$ cat src/rtl/spi_slave_burst_pkg.sv
// Shared definitions for the burst-capable SPI slave: FSM encodings and SPI mode helpers.
package spi_slave_burst_pkg;

  typedef enum logic [1:0] {
    ST_ARM    = 2'd0,
    ST_IDLE   = 2'd1,
    ST_ACTIVE = 2'd2
  } spi_state_e;

  localparam int SYNC_STAGES = 2;

  // CPHA=0 captures on the edge that leaves the idle level, CPHA=1 on the return edge.
  function automatic bit sample_on_lead(input bit cpha);
    return !cpha;
  endfunction

endpackage

$ cat src/rtl/spi_slave_burst_sync.sv
// Two-flop synchroniser for one asynchronous SPI pin; reset value chosen per pin.
module spi_sync_2ff #(
  parameter bit INIT = 1'b0
) (
  input  logic CLK,
  input  logic RST,
  input  logic d,
  output logic q
);

  logic meta;

  always_ff @(posedge CLK) begin
    if (RST) begin
      meta <= INIT;
      q    <= INIT;
    end else begin
      meta <= d;
      q    <= meta;
    end
  end

endmodule

$ cat src/rtl/spi_slave_burst.sv
// SPI slave running entirely on CLK: oversampled SCLK/CS/SDI, all four modes,
// selectable bit order, back-to-back words per frame and a one-deep TX holding register.
//
// state     | meaning
// ----------+-----------------------------------------------------------
// ST_ARM    | after reset; waits for a genuine CS high so a live frame is ignored
// ST_IDLE   | CS high, waiting for the next frame
// ST_ACTIVE | CS low, shifting words
module spi_slave_burst
  import spi_slave_burst_pkg::*;
#(
  parameter int DATA_W    = 16,
  parameter bit CPOL      = 1'b0,
  parameter bit CPHA      = 1'b0,
  parameter bit LSB_FIRST = 1'b1
) (
  input  logic              CLK,
  input  logic              RST,
  input  logic              SCLK,
  input  logic              CS,
  input  logic              SDI,
  output logic              SDO,
  input  logic [DATA_W-1:0] DATA_IN,
  input  logic              DATA_VALID,
  output logic              TX_READY,
  output logic [DATA_W-1:0] DATA_OUT,
  output logic              RX_VALID,
  output logic              DONE,
  output logic              UNDERRUN,
  output logic              PARTIAL
);

  localparam int                CNT_W       = $clog2(DATA_W + 1);
  localparam logic [CNT_W-1:0]  LAST_BIT    = CNT_W'(DATA_W - 1);
  localparam bit                SAMPLE_LEAD = sample_on_lead(CPHA);

  logic sclk_s, sclk_d, cs_s, sdi_s;
  logic [SYNC_STAGES-1:0] primed;

  spi_sync_2ff #(.INIT(CPOL)) u_sync_sclk (.CLK(CLK), .RST(RST), .d(SCLK), .q(sclk_s));
  spi_sync_2ff #(.INIT(1'b1)) u_sync_cs   (.CLK(CLK), .RST(RST), .d(CS),   .q(cs_s));
  spi_sync_2ff #(.INIT(1'b0)) u_sync_sdi  (.CLK(CLK), .RST(RST), .d(SDI),  .q(sdi_s));

  // The synchronisers come out of reset holding CS=1; primed marks when cs_s reflects the pin.
  always_ff @(posedge CLK) begin
    if (RST) begin
      sclk_d <= CPOL;
      primed <= '0;
    end else begin
      sclk_d <= sclk_s;
      primed <= {primed[SYNC_STAGES-2:0], 1'b1};
    end
  end

  logic lead_edge, trail_edge, sample_edge, shift_edge;
  assign lead_edge   = (sclk_s != sclk_d) && (sclk_d == CPOL);
  assign trail_edge  = (sclk_s != sclk_d) && (sclk_d != CPOL);
  assign sample_edge = SAMPLE_LEAD ? lead_edge  : trail_edge;
  assign shift_edge  = SAMPLE_LEAD ? trail_edge : lead_edge;

  spi_state_e state, state_nxt;

  always_ff @(posedge CLK) begin
    if (RST) state <= ST_ARM;
    else     state <= state_nxt;
  end

  always_comb begin
    state_nxt = state;
    case (state)
      ST_ARM:    if (cs_s && primed[SYNC_STAGES-1]) state_nxt = ST_IDLE;
      ST_IDLE:   if (!cs_s) state_nxt = ST_ACTIVE;
      ST_ACTIVE: if (cs_s)  state_nxt = ST_IDLE;
      default:   state_nxt = ST_ARM;
    endcase
  end

  logic [CNT_W-1:0] cnt, cnt_after, cnt_nxt;
  logic do_sample, word_end, do_shift, load_tx, frame_end;
  logic hold_full;

  always_comb begin
    do_sample = 1'b0;
    word_end  = 1'b0;
    do_shift  = 1'b0;
    load_tx   = 1'b0;
    frame_end = 1'b0;
    cnt_after = cnt;
    case (state)
      ST_IDLE: begin
        if (!cs_s) load_tx = 1'b1;
        cnt_after = '0;
      end
      ST_ACTIVE: begin
        if (sample_edge) begin
          do_sample = 1'b1;
          if (cnt == LAST_BIT) begin
            word_end  = 1'b1;
            cnt_after = '0;
            // A word finishing as the frame closes must not consume the holding register.
            load_tx   = !cs_s;
          end else begin
            cnt_after = cnt + CNT_W'(1);
          end
        end
        // cnt==0 marks the first shift edge of a word, whose bit is already on SDO.
        do_shift  = shift_edge && (cnt != '0);
        frame_end = cs_s;
      end
      default: ;
    endcase
    cnt_nxt = frame_end ? '0 : cnt_after;
  end

  logic [DATA_W-1:0] hold_reg, tx_sr, rx_sr, rx_word;
  logic accept;

  assign accept   = DATA_VALID && !hold_full;
  assign TX_READY = !hold_full;
  assign rx_word  = LSB_FIRST ? {sdi_s, rx_sr[DATA_W-1:1]} : {rx_sr[DATA_W-2:0], sdi_s};
  assign SDO      = (state == ST_ACTIVE) && (LSB_FIRST ? tx_sr[0] : tx_sr[DATA_W-1]);

  always_ff @(posedge CLK) begin
    if (RST) begin
      cnt       <= '0;
      hold_reg  <= '0;
      hold_full <= 1'b0;
      tx_sr     <= '0;
      rx_sr     <= '0;
      DATA_OUT  <= '0;
      RX_VALID  <= 1'b0;
      DONE      <= 1'b0;
      UNDERRUN  <= 1'b0;
      PARTIAL   <= 1'b0;
    end else begin
      cnt      <= cnt_nxt;
      RX_VALID <= word_end;
      DONE     <= frame_end;
      PARTIAL  <= frame_end && (cnt_after != '0);
      UNDERRUN <= load_tx && !hold_full;

      // Reload sees the old holding state; a same-cycle write refills it.
      if (accept) begin
        hold_reg  <= DATA_IN;
        hold_full <= 1'b1;
      end else if (load_tx) begin
        hold_full <= 1'b0;
      end

      if (load_tx)       tx_sr <= hold_full ? hold_reg : '0;
      else if (do_shift) tx_sr <= LSB_FIRST ? (tx_sr >> 1) : (tx_sr << 1);

      if (do_sample) rx_sr    <= rx_word;
      if (word_end)  DATA_OUT <= rx_word;
    end
  end

endmodule
$ cat config.mk
export PLATFORM = asap7
export DESIGN_NAME = spi_slave_burst
export DESIGN_NICKNAME = d
export VERILOG_FILES = /design/src/rtl/spi_slave_burst_pkg.sv /design/src/rtl/spi_slave_burst_sync.sv /design/src/rtl/spi_slave_burst.sv
export SDC_FILE = /design/constraint.sdc
export NUM_CORES = 1
export LEC_CHECK = 0
export BUFFER_PORTS_ARGS = -buffer_cell BUFx2_ASAP7_75t_R
export CORE_MARGIN = 1
export CORE_UTILIZATION = 35
export CORNER = BC
export DETAILED_ROUTE_END_ITERATION = 12
export SETUP_SLACK_MARGIN = 50.0
export SYNTH_ARGS = -nofsm -noshare
export SYNTH_HDL_FRONTEND = slang
export SYNTH_SLANG_ARGS = --single-unit
$ cat constraint.sdc
# times in ps, capacitances in fF
create_clock -name CLK -period 240 [get_ports CLK]
set_clock_uncertainty 5 [all_clocks]
set_input_delay 12 -clock CLK [delete_from_list [all_inputs] [get_ports CLK]]
set_output_delay 12 -clock CLK [all_outputs]
set_load 2 [all_outputs]
# After elaboration in Yosys (flattened, before gate mapping)
# Index checks and enable logic that the tools add are counted.
[word_totals]
ff_bits = 85
inputBits = 22
out_inout_bits = 22
elab_cells = 70
[classes]
add_sub_neg = 1
eq_ne = 7
n_mux = 24
bitwise = 1
reduce_logical = 17
[ops]
columns = ["cell", "count"]
rows = [
  ["16-bit two-way mux", 3],
  ["1-bit two-way mux", 13],
  ["5-bit two-way mux", 2],
  ["5-bit one-hot mux with 2 select lines", 1],
  ["5-bit nonzero test", 2],
  ["1-bit logical AND", 8],
  ["2-bit two-way mux", 3],
  ["2-bit one-hot mux with 3 select lines", 1],
  ["5-bit by 1-bit adder with 5-bit output (second input constant)", 1],
  ["5-bit by 4-bit == test with 1-bit output (second input constant)", 1],
  ["2-bit inequality test (second input constant)", 2],
  ["2-bit nonzero test", 2],
  ["3-bit AND reduction", 1],
  ["2-bit by 1-bit == test with 1-bit output (second input constant)", 1],
  ["2-bit == test (second input constant)", 1],
  ["1-bit logical NOT", 2],
  ["2-bit logical NOT", 1],
  ["2-bit by 1-bit inequality test with 1-bit output (second input constant)", 1],
  ["1-bit one-hot mux with 2 select lines", 1],
  ["2-bit OR reduction", 1],
  ["1-bit inequality test", 1],
  ["1-bit inverter", 1],
]

# Depth between registers and ports, before layout
# Gate-level depths: netlist of run 1.
[logic_depth]
ltp_word = 6
ltp_mapped = 8
depth_no_buf = 5

# Cells and area by module
# From an unflattened synthesis of run 1, not the netlist that was laid out.
[unflattened]
hier_cells = 343
area_unflattened_um2 = 49.222
[modules_own_cells]
columns = ["module", "n_inst", "cells_per_inst", "area_per_inst_um2", "seq_area_each_um2"]
rows = [
  ["spi_slave_burst", 1, 325, 46.379, 22.745],
  ["spi_sync_2ff at u_sync_sclk ...", 2, 6, 0.919, 0.583],
  ["spi_sync_2ff at u_sync_cs", 1, 6, 1.006, 0.583],
]

# Least setup slack after synthesis of run 1
# No wires, ideal clock.
[synth_path]
kind = "flip-flop to flip-flop"
from = "reg cnt[1]"
to = "reg tx_sr[10]"
setup_ps = 15.3
t_arrival_ps = 221.2
required_time_ps = 219.7
path_slack_ps = -1.5
stages_incl_launch_ff = 9
n_path_buf = 3
synth_period_minus_slack_ps = 241.5
cell_sequence = "DFFHQNx1 -> BUFx6f -> OR3x1 -> OR5x1 -> OR3x1 -> BUFx6f -> AOI211x1 -> BUFx6f -> AO221x2"
[synth_between]
elab_chain_len = 5
word_cells_on_any_way = 9
cone_classes = "eq/ne: 1; mux: 5; reduce/logical: 3"
[synth_rtl]
columns = ["element", "line_no", "source"]
rows = [
  ["start: declaration", "spi_slave_burst.sv:78", "logic [CNT_W-1:0] cnt, cnt_after, cnt_nxt;"],
  ["start signal: assignment", "spi_slave_burst.sv:136", "cnt <= cnt_nxt;"],
  ["5-bit by 4-bit == test with 1-bit output", "spi_slave_burst.sv:97", "if (cnt == LAST_BIT) begin"],
  ["1-bit two-way mux", "spi_slave_burst.sv:97", ""],
  ["1-bit two-way mux", "spi_slave_burst.sv:95", "if (sample_edge) begin"],
  ["1-bit one-hot mux with 2 select lines", "spi_slave_burst.sv:89", "case (state)"],
  ["16-bit two-way mux or 2-bit nonzero test (tied branches)", "n/a", ""],
  ["end signal: assignment", "spi_slave_burst.sv:150", "if (load_tx) tx_sr <= hold_full ? hold_reg : '0;"],
  ["end signal: assignment", "spi_slave_burst.sv:151", "else if (do_shift) tx_sr <= LSB_FIRST ? (tx_sr >> 1) : (tx_sr << 1);"],
  ["end: declaration", "spi_slave_burst.sv:115", "logic [DATA_W-1:0] hold_reg, tx_sr, rx_sr, rx_word;"],
]
# Parallel ways exist; a longest one is shown, timed or not.
# A chain may end at the register's enable or synchronous reset.

# Worst setup path in the final report of run 1
[layout_path]
from = "reg cnt[1]"
to = "reg tx_sr[5]"
# Same word-level chain as after synthesis.

==> results by group, run 1 <==
Timing
  – Endpoints failing setup: 0
  – Worst-case setup margin in the final layout: 39.1 ps
  – Min Clock Period, post-route: 201 ps
  – Highest attainable clock frequency: 4.98 GHz
  – Final Hold Viols: 0
  – Period utilization: 0.837
  – Total count of max-transition violations in the final report: 0
  – Actual transition at the worst max-transition pin: 84.0 ps
  – Total negative setup slack: 0 ps
  – Slew Limit Headroom: 0.737
  – Setup repair after global routing missed its margin: true
  – Hold_ws: 3.06 ps

Pwr
  – Fraction of power consumed by combinational cells: 0.086
  – Sequential group share of total power: 0.549
  – Clock network fraction of design power: 0.365
  – Sw frac: 0.252
  – P per Cell Area: 15500 nW/um^2
  – Leak: 0.0437 uW
  – Worst IR Drop VDD: 3.87 mV
  – Net switching power: 252 uW
  – Internal power consumption: 748 uW

Global route
  – Global-route congestion overflow total: 0
  – Global-route usage over all layers: 0.0626
  – Number of global-route vias before repair: 3428
  – First-pass GRT wire length: 1580 um
  – Largest net degree at the start of global routing: 59

Critical path
  – Data required, critical path: 276 ps
  – Crit path max-delay family: simple AND/OR/NAND/NOR gates
  – Slowest cell on the critical path: DFFHQNx1
  – Setup crit end kind: flip-flop
  – CP Cell Sequence: OR3x1 > OR5x1 > OR3x2 > AOI211x1 > BUFx3 > AO221x2
  – Critical path arrival: 237 ps
  – Worst setup path category: flip-flop to flip-flop
  – Critical path fanouts, max: 7
  – Buf+Inv Stages, Crit Path: 1
  – Peak per-stage delay on the critical path: 43 ps
  – Worst Setup Start Kind: flip-flop

Route
  – Post-route antenna net violation count: 0
  – Number of detailed-routing iterations run before antenna repair: 4
  – Wire length the detailed router placed on M2: 436 um
  – DRC marker count from the first detailed-route iteration: 76
  – Post-route DRC: 0
  – Drt wl/cell: 1.68 um
  – DR WL M3: 449 um
  – Overall routed net length: 990 um
  – Routed wire length on M4: 80 um
  – Average vias per placed instance: 6.20
  – Via total after detailed routing: 3664

Clock network
  – H-tree levels: 3
  – Largest buffer count on any clock path: 2
  – TritonCTS Buffers: 9
  – CTS tree: done
  – Clock sinks: 84
  – Source-to-sink clock delay at the later pin of the worst-skew pair: 49 ps
  – Clock root buffer: BUFx4
  – Clk pin slew, worst setup/hold paths: 21 ps

Die
  – Initial Utilization: 0.356
  – Vertical die dimension: 14.0 um
  – Floorplan core area: 142 sq um
  – Die width: 14.0 um
  – Total die area: 197 sq um
  – Row count: 44
  – Count of pins on the block boundary: 44

Job
  – Reported max-cap violation count: 0

Placement
  – Placement-stage cell area: 55.4 sq um
  – Count of input and output buffers: 43
  – Half-perimeter wire length of the detailed placement result: 581 um
  – Post-placement worst setup slack: 27.6 ps
  – RD Place Congestion: 0.565

Yosys
  – Post-synth cell types: 26
  – Synthesized area per cell: 0.133 sq um
  – Post-synthesis sequential area ratio: 0.483
  – Post-synth design cell area: 50.7 sq um
  – Synthesized netlist cell count: 381
  – Count of state elements after synthesis: 84
  – Number of nets produced by synthesis: 403
  – Share of Yosys cell area claimed by the top area cell type: 0.483
  – Yosys top cell by area: DFFHQNx1
  – Number of warnings reported in the yosys synthesis log: 1
  – Area contributors post-synth: DFFHQNx1, OA211x2, NAND2x1

Min path
  – Worst hold-check path type: primary input to flip-flop

Final layout
  – Fraction of final layout cells sized beyond drive strength 1: 0.471
  – Number of antenna cells inserted: 0
  – Design Area, Final: 64.5 sq um
  – Area grow syn2layout: 27.2%
  – Final Net Count: 520

Run status
  – Run status: finished clean
[placed cells by master (no fill, tap or decap), types with 3 or more instances in the layout]
| cell | instances |
|---|---|
| AO221x2 | 8 |
| BUFx6f | 5 |
| BUFx2 | 103 |
| AND3x1 | 18 |
| NOR2x1 | 21 |
| OR4x1 | 5 |
| OR3x1 | 7 |
| DFFHQNx1 | 82 |
| INVx1 | 63 |
| NAND2x1 | 52 |
| INVx3 | 4 |
| BUFx12f | 3 |
| AND4x1 | 4 |
| OA211x2 | 49 |
| AND2x2 | 6 |
| BUFx3 | 23 |
| BUFx4 | 9 |
| OA21x2 | 8 |
| AO221x1 | 5 |
[routing by layer]
metal	global-route usage	share of wire	vias to the layer above
M4	0.0277	0.081	37
M1	-	-	1509
M2	0.146	0.44	1963
M7	0	0	-
M5	0.0207	0.023	0
M3	0.113	0.45	155
M6	0	0	0
[per-stage QoR]
step | power, uW | std cells | util
2_1_floorplan | 617 | 381 | -
3_3_place_gp | 630 | 497 | 0.389
3_5_place_dp | 630 | 497 | 0.389
4_1_cts | 1010 | 583 | 0.446
5_1_grt | 1030 | 591 | 0.453
6_report | 1000 | 591 | 0.453
[final timing paths]
check | depth (start not counted) | end | slack [ps] | start
min reg2reg | 1 | u_sync_cs.q | 26 | u_sync_cs.meta
min | 5 | u_sync_sclk.meta | 3 | SCLK
max | 6 | tx_sr[5] | 39 | cnt[1]
max reg2reg | 6 | tx_sr[5] | 39 | cnt[1]
[cell families after synthesis]
logic type / count (synthesis) / synth area share
compound gates: 79 / 0.194
simple gates: 124 / 0.219
flops: 84 / 0.483
buf+inv: 94 / 0.104
[power by group through the flow]
| stage | Sequential, uW | Clock, uW | Combinational, uW |
|---|---|---|---|
| 2_1_floorplan | 568 | 0 | 48.9 |
| 3_3_place_gp | 569 | 0 | 60.4 |
| 3_5_place_dp | 569 | 0 | 60.8 |
| 4_1_cts | 549 | 373 | 85.0 |
| 5_1_grt | 549 | 386 | 90.4 |
| 6_report | 549 | 365 | 86.0 |
[what timing repair did]
item	CTS	global route
endpoints found under the hold margin	26	1
endpoints found under the setup margin	34	31
gates resized for setup	19	5
hold buffers	59	1
gates cloned	5	0
pin swaps	5	11
setup buffers	6	7
[worst reg2reg max path: stages, from the launching register on]
cell and delay, ps:
DFFHQNx1 43, OR3x1 23, OR5x1 29, OR3x2 30, AOI211x1 17, BUFx3 21, AO221x2 26
[cell type report]
class                   count  area, sq um
multi-input cells         204         21.4
clock buffers              10         1.36
fillers                   672         77.9
clock inverters             6        0.744
flip-flops and latches     84         24.5
repair buffers            134         11.0
inverters                  65         2.87
well taps                  88         2.57
[cells in the mapped netlist]
master	instances
OA21x2	8
NAND2x1	53
AND3x1	19
OR2x2	2
OAI21x1	2
AO221x2	8
BUFx6f	4
AND5x1	2
OR4x1	6
AO221x1	5
OAI22x1	1
AO211x2	1
BUFx2	24
BUFx3	1
AOI211x1	2
AOI21x1	1
OA22x2	1
AO21x1	1
OR5x1	2
OA211x2	49
AND2x2	6
OR3x1	8
DFFHQNx1	84
INVx1	65
AND4x1	5
NOR2x1	21
Note: power is estimated with default switching activity, not from simulation.
==> inputs of run 2 (changes only) <==
Clock period 240 ps to 200 ps, I/O delays scaled along.
==> results by group, run 2 (same netlist as run 1, synthesis figures left out) <==
Route
  – Wire length the detailed router placed on M2: 406 um
  – Routed wire length on M4: 62 um
  – Via total after detailed routing: 3771
  – DR WL M3: 484 um
  – Drt wl/cell: 1.64 um
  – DRC marker count from the first detailed-route iteration: 102
  – Number of detailed-routing iterations run before antenna repair: 4
  – Overall routed net length: 1000 um
  – Average vias per placed instance: 6.16
  – Post-route DRC: 0
  – Post-route antenna net violation count: 0

Die
  – Floorplan core area: 142 sq um
  – Die width: 14.0 um
  – Initial Utilization: 0.356
  – Count of pins on the block boundary: 44
  – Total die area: 197 sq um
  – Row count: 44
  – Vertical die dimension: 14.0 um

Critical path
  – Data required, critical path: 235 ps
  – Peak per-stage delay on the critical path: 41 ps
  – Worst Setup Start Kind: flip-flop
  – Slowest cell on the critical path: DFFHQNx1
  – Worst setup path category: flip-flop to flip-flop
  – CP Cell Sequence: OR3x1 > OR5x1 > OR3x2 > BUFx3 > BUFx6f > NAND2x1 > OA211x2
  – Setup crit end kind: flip-flop
  – Critical path arrival: 237 ps
  – Critical path fanouts, max: 5

Timing
  – Endpoints failing setup: 10
  – Min Clock Period, post-route: 201 ps
  – Highest attainable clock frequency: 4.96 GHz
  – Final Hold Viols: 0
  – Worst-case setup margin in the final layout: -1.45 ps
  – Actual transition at the worst max-transition pin: 81.3 ps
  – Total negative setup slack: -6.87 ps
  – Slew Limit Headroom: 0.746
  – Period utilization: 1.01
  – Setup repair after global routing missed its margin: true
  – Total count of max-transition violations in the final report: 0

Clock network
  – CTS tree: done
  – Largest buffer count on any clock path: 2
  – H-tree levels: 3
  – Clk pin slew, worst setup/hold paths: 23 ps
  – Clock sinks: 84
  – TritonCTS Buffers: 9
  – Source-to-sink clock delay at the later pin of the worst-skew pair: 50 ps
  – Clock root buffer: BUFx4

Final layout
  – Fraction of final layout cells sized beyond drive strength 1: 0.517
  – Final Net Count: 541
  – Commonest non-fill, non-tap cell in the layout: BUFx2
  – Design Area, Final: 68.0 sq um
  – Area grow syn2layout: 34.1%
  – Number of antenna cells inserted: 0
  – Most frequent cells in the layout: BUFx2, DFFHQNx1, INVx1, OA211x2, NAND2x1
  – Multi-input logic area: 22.6 sq um
  – Count of filler cells inserted in the layout: 704
  – Register cell area after layout: 24.5 sq um

Pwr
  – Fraction of power consumed by combinational cells: 0.091
  – P per Cell Area: 17700 nW/um^2
  – Sequential group share of total power: 0.546
  – Clock network fraction of design power: 0.363
  – Worst IR Drop VDD: 5.07 mV
  – Internal power consumption: 902 uW
  – Net switching power: 304 uW
  – Sw frac: 0.252
  – Leak: 0.0484 uW

Global route
  – Number of global-route vias before repair: 3655
  – First-pass GRT wire length: 1620 um
  – Largest net degree at the start of global routing: 40
  – Global-route congestion overflow total: 0
  – Global-route usage over all layers: 0.0637

Placement
  – Count of input and output buffers: 43
  – Placement-stage cell area: 57.4 sq um
  – Half-perimeter wire length of the detailed placement result: 624 um
  – RD Place Congestion: 0.547

Min path
  – Worst hold-check path type: primary input to flip-flop

Job
  – Reported max-cap violation count: 0

Run status
  – Violations in the final reports: negative setup slack
  – Run status: finished, violations left
## run 2: cell types whose count changed in the layout (fill, tap and decap cells not counted), moves of 2 or more
| cell | before | now |
|---|---|---|
| AND2x4 | 0 | 2 |
| AND2x2 | 6 | 4 |
| NAND2x2 | 1 | 14 |
| BUFx3 | 23 | 34 |
| NAND2x1 | 52 | 39 |
| BUFx6f | 5 | 12 |
## run 2: stage by stage
| stage | hold WS (ps) | utilization | instances | setup WS (ps) | total power [uW] |
|---|---|---|---|---|---|
| 5_1_grt | 0.406 | 0.478 | 612 | -3.28 | 1240 |
| 4_1_cts | 0.444 | 0.463 | 600 | 3.92 | 1210 |
| 6_report | 2.32 | 0.478 | 612 | -1.45 | 1210 |
| 3_5_place_dp | 19.0 | 0.403 | 509 | 1.15 | 763 |
| 2_1_floorplan | 7.15 | - | 381 | -36.8 | 742 |
| 3_3_place_gp | 18.8 | 0.403 | 509 | 2.79 | 763 |
## run 2: worst paths after layout
path	startpoint	endpoint	slack, ps	depth (start not counted)
hold reg to reg	u_sync_cs.meta	u_sync_cs.q	26	1
hold / removal	SCLK	u_sync_sclk.meta	2	5
setup reg to reg	cnt[2]	DATA_OUT[5]	-1	7
setup / recovery	cnt[2]	DATA_OUT[5]	-1	7
## run 2: layer usage
layer,share of wire,vias up,track usage
M6,0,0,0
M4,0.062,49,0.0182
M2,0.41,2012,0.138
M3,0.48,159,0.125
M1,-,1551,-
M7,0,-,0
M5,0.049,0,0.0308
## run 2: power by group through the flow
stage	Clock, uW	Sequential (uW)	Combinational (uW)
floorplan	0	682	59.7
global placement	0	684	78.6
detailed placement	0	684	78.7
CTS	444	658	108
global route	464	659	115
finish	438	658	110
## run 2: repair_timing
action / 4_1_cts / 5_1_grt
pin swaps: 19 / 11
cloned: 3 / 3
resized for setup: 21 / 19
hold buffers: 60 / 1
setup buffers: 12 / 8
endpoints found under the hold margin: 29 / 1
endpoints found under the setup margin: 70 / 58
## run 2: critical path, delay by kind of cell, from the launching register on
family,cells,cell delay [ps]
buffers and inverters,2,30
AO/OA/AOI/OAI,1,20
flip-flops,1,41
AND/OR/NAND/NOR,4,92
## run 2: layout make-up
cell class                 count  share of cell area
sequential                    84               0.360
timing repair buffer         155               0.198
multi-input combinational    204               0.332
clock buffer                  10              0.0199
tap                           88              0.0377
clock inverter                 6             0.00793
inverter                      65              0.0431
==> inputs of run 3 (changes only) <==
Clock period 200 ps to 260 ps, I/O delays scaled along.
==> results by group, run 3 (same netlist as run 1, synthesis figures left out) <==
Die
  – Count of pins on the block boundary: 44
  – Row count: 44
  – Vertical die dimension: 14.0 um
  – Die width: 14.0 um
  – Total die area: 197 sq um
  – Initial Utilization: 0.356
  – Floorplan core area: 142 sq um

Clock network
  – Clk pin slew, worst setup/hold paths: 22 ps
  – Source-to-sink clock delay at the later pin of the worst-skew pair: 49 ps
  – CTS tree: done
  – H-tree levels: 3
  – Clock root buffer: BUFx4
  – TritonCTS Buffers: 9
  – Clock sinks: 84
  – Largest buffer count on any clock path: 2

Placement
  – Post-placement cell count: 494
  – Half-perimeter wire length of the detailed placement result: 562 um
  – Count of input and output buffers: 43
  – RD Place Congestion: 0.547
  – Placement-stage cell area: 55.0 sq um

Timing
  – Total count of max-transition violations in the final report: 0
  – Actual transition at the worst max-transition pin: 104 ps
  – Period utilization: 0.794
  – Endpoints failing setup: 0
  – Highest attainable clock frequency: 4.84 GHz
  – Slew Limit Headroom: 0.675
  – Min Clock Period, post-route: 207 ps
  – Total negative setup slack: 0 ps
  – Final Hold Viols: 0
  – Setup repair after global routing missed its margin: true

Run status
  – Run status: finished clean

Min path
  – Worst hold-check path type: primary input to flip-flop

Route
  – Drt wl/cell: 1.52 um
  – Average vias per placed instance: 6.11
  – Post-route antenna net violation count: 0
  – Post-route DRC: 0
  – Via total after detailed routing: 3480
  – Number of detailed-routing iterations run before antenna repair: 4
  – Overall routed net length: 869 um
  – DRC marker count from the first detailed-route iteration: 87

Global route
  – Number of global-route vias before repair: 3286
  – M2 capacity usage during global routing: 0.122
  – Global-route usage over all layers: 0.0555
  – M3 usage: 0.105
  – Layer with the highest usage after global routing: M2
  – First-pass GRT wire length: 1420 um
  – Global-route congestion overflow total: 0
  – GR Layer Usage M4: 0.0186
  – Largest net degree at the start of global routing: 28

Critical path
  – Setup crit end kind: flip-flop
  – CP Cell Sequence: NAND2x1 > OA22x2 > AND4x1 > AO221x1
  – Worst setup path category: flip-flop to flip-flop
  – Worst Setup Start Kind: flip-flop
  – Register-to-Register Setup Slack: 53 ps
  – Slowest cell on the critical path: DFFHQNx1
  – Peak per-stage delay on the critical path: 56 ps
  – Crit path max-delay family: simple AND/OR/NAND/NOR gates
  – Data required, critical path: 295 ps
  – Buf+Inv Stages, Crit Path: 0
  – Critical path fanouts, max: 15
  – Critical path arrival: 241 ps

Final layout
  – Fraction of final layout cells sized beyond drive strength 1: 0.427
  – Area grow syn2layout: 21.1%
  – Final Net Count: 499
  – Number of antenna cells inserted: 0
  – Most frequent cells in the layout: BUFx2, DFFHQNx1, INVx1, NAND2x1, OA211x2
  – Count of filler cells inserted in the layout: 724
  – Design Area, Final: 61.5 sq um
  – Non-filler instance count after layout: 570
  – Commonest non-fill, non-tap cell in the layout: BUFx2

Pwr
  – Leak: 0.0383 uW
  – Worst IR Drop VDD: 3.44 mV
  – P per Cell Area: 14400 nW/um^2
  – Power Total: 885 uW

Job
  – Reported max-cap violation count: 0
run 3: changes by cell type in the layout (fill, tap and decap cells not counted), moves of 2 or more:
cell     previous run  this run
AND2x4              2         0
INVx6               1         3
AND5x1              0         2
BUFx3              34        11
AND5x2              2         0
NAND2x1            39        53
NAND2x2            14         0
BUFx6f             12         3
INVx3               4         2
BUFx12f             4         0
BUFx2             103       100
INVx1              62        65
AND2x2              4         6
run 3: final timing paths:
kind / start / to / cells after the start
worst max-delay path: state[1] / tx_sr[0] / 4
worst min-delay path: DATA_IN[10] / hold_reg[10] / 4
worst max register to register: state[1] / tx_sr[0] / 4
worst min register to register: u_sync_cs.meta / u_sync_cs.q / 1
run 3: metal layers:
metal  wire length (um)  vias to the layer above
M3                  411                      123
M2                  369                     1855
M6                    0                        0
M7                    0                        -
M1                    -                     1464
M5                   41                        0
M4                   46                       38
run 3: repair_timing:
item / in CTS / in global routing
hold buffers: 52 / 5
setup buffers: 3 / 0
pin swaps: 1 / 0
resized for setup: 2 / 2
setup endpoints to repair: 28 / 22
endpoints found under the hold margin: 26 / 5
run 3: where the power goes:
| group | switching (uW) | leakage [uW] | internal [uW] |
|---|---|---|---|
| registers | 9.23 | 0.0137 | 497 |
| clock network | 197 | 0.00127 | 106 |
| logic | 34.3 | 0.0234 | 41.6 |
run 3: worst reg2reg max path, stage delays in order, from the launching register on:
cell and delay [ps]:
DFFHQNx1 56, NAND2x1 48, OA22x2 46, AND4x1 27
AO221x1 16
run 3: cell type report:
type	count	area, sq um	area share
inverter	65	2.84	0.0463
clock buffer	9	0.919	0.0149
tap	88	2.57	0.0418
sequential	84	24.5	0.399
multi-input combinational	203	21.0	0.342
clock inverter	7	0.948	0.0154
timing repair buffer	114	8.69	0.141
run 3: through the flow:
step	hold WS [ps]	worst slack, ps	utilization
2_1_floorplan	10.2	22.7	-
3_3_place_gp	21.8	26.6	0.386
3_5_place_dp	21.8	21.1	0.386
4_1_cts	0.109	52.0	0.429
5_1_grt	0.237	48.9	0.432
6_report	1.72	53.5	0.432
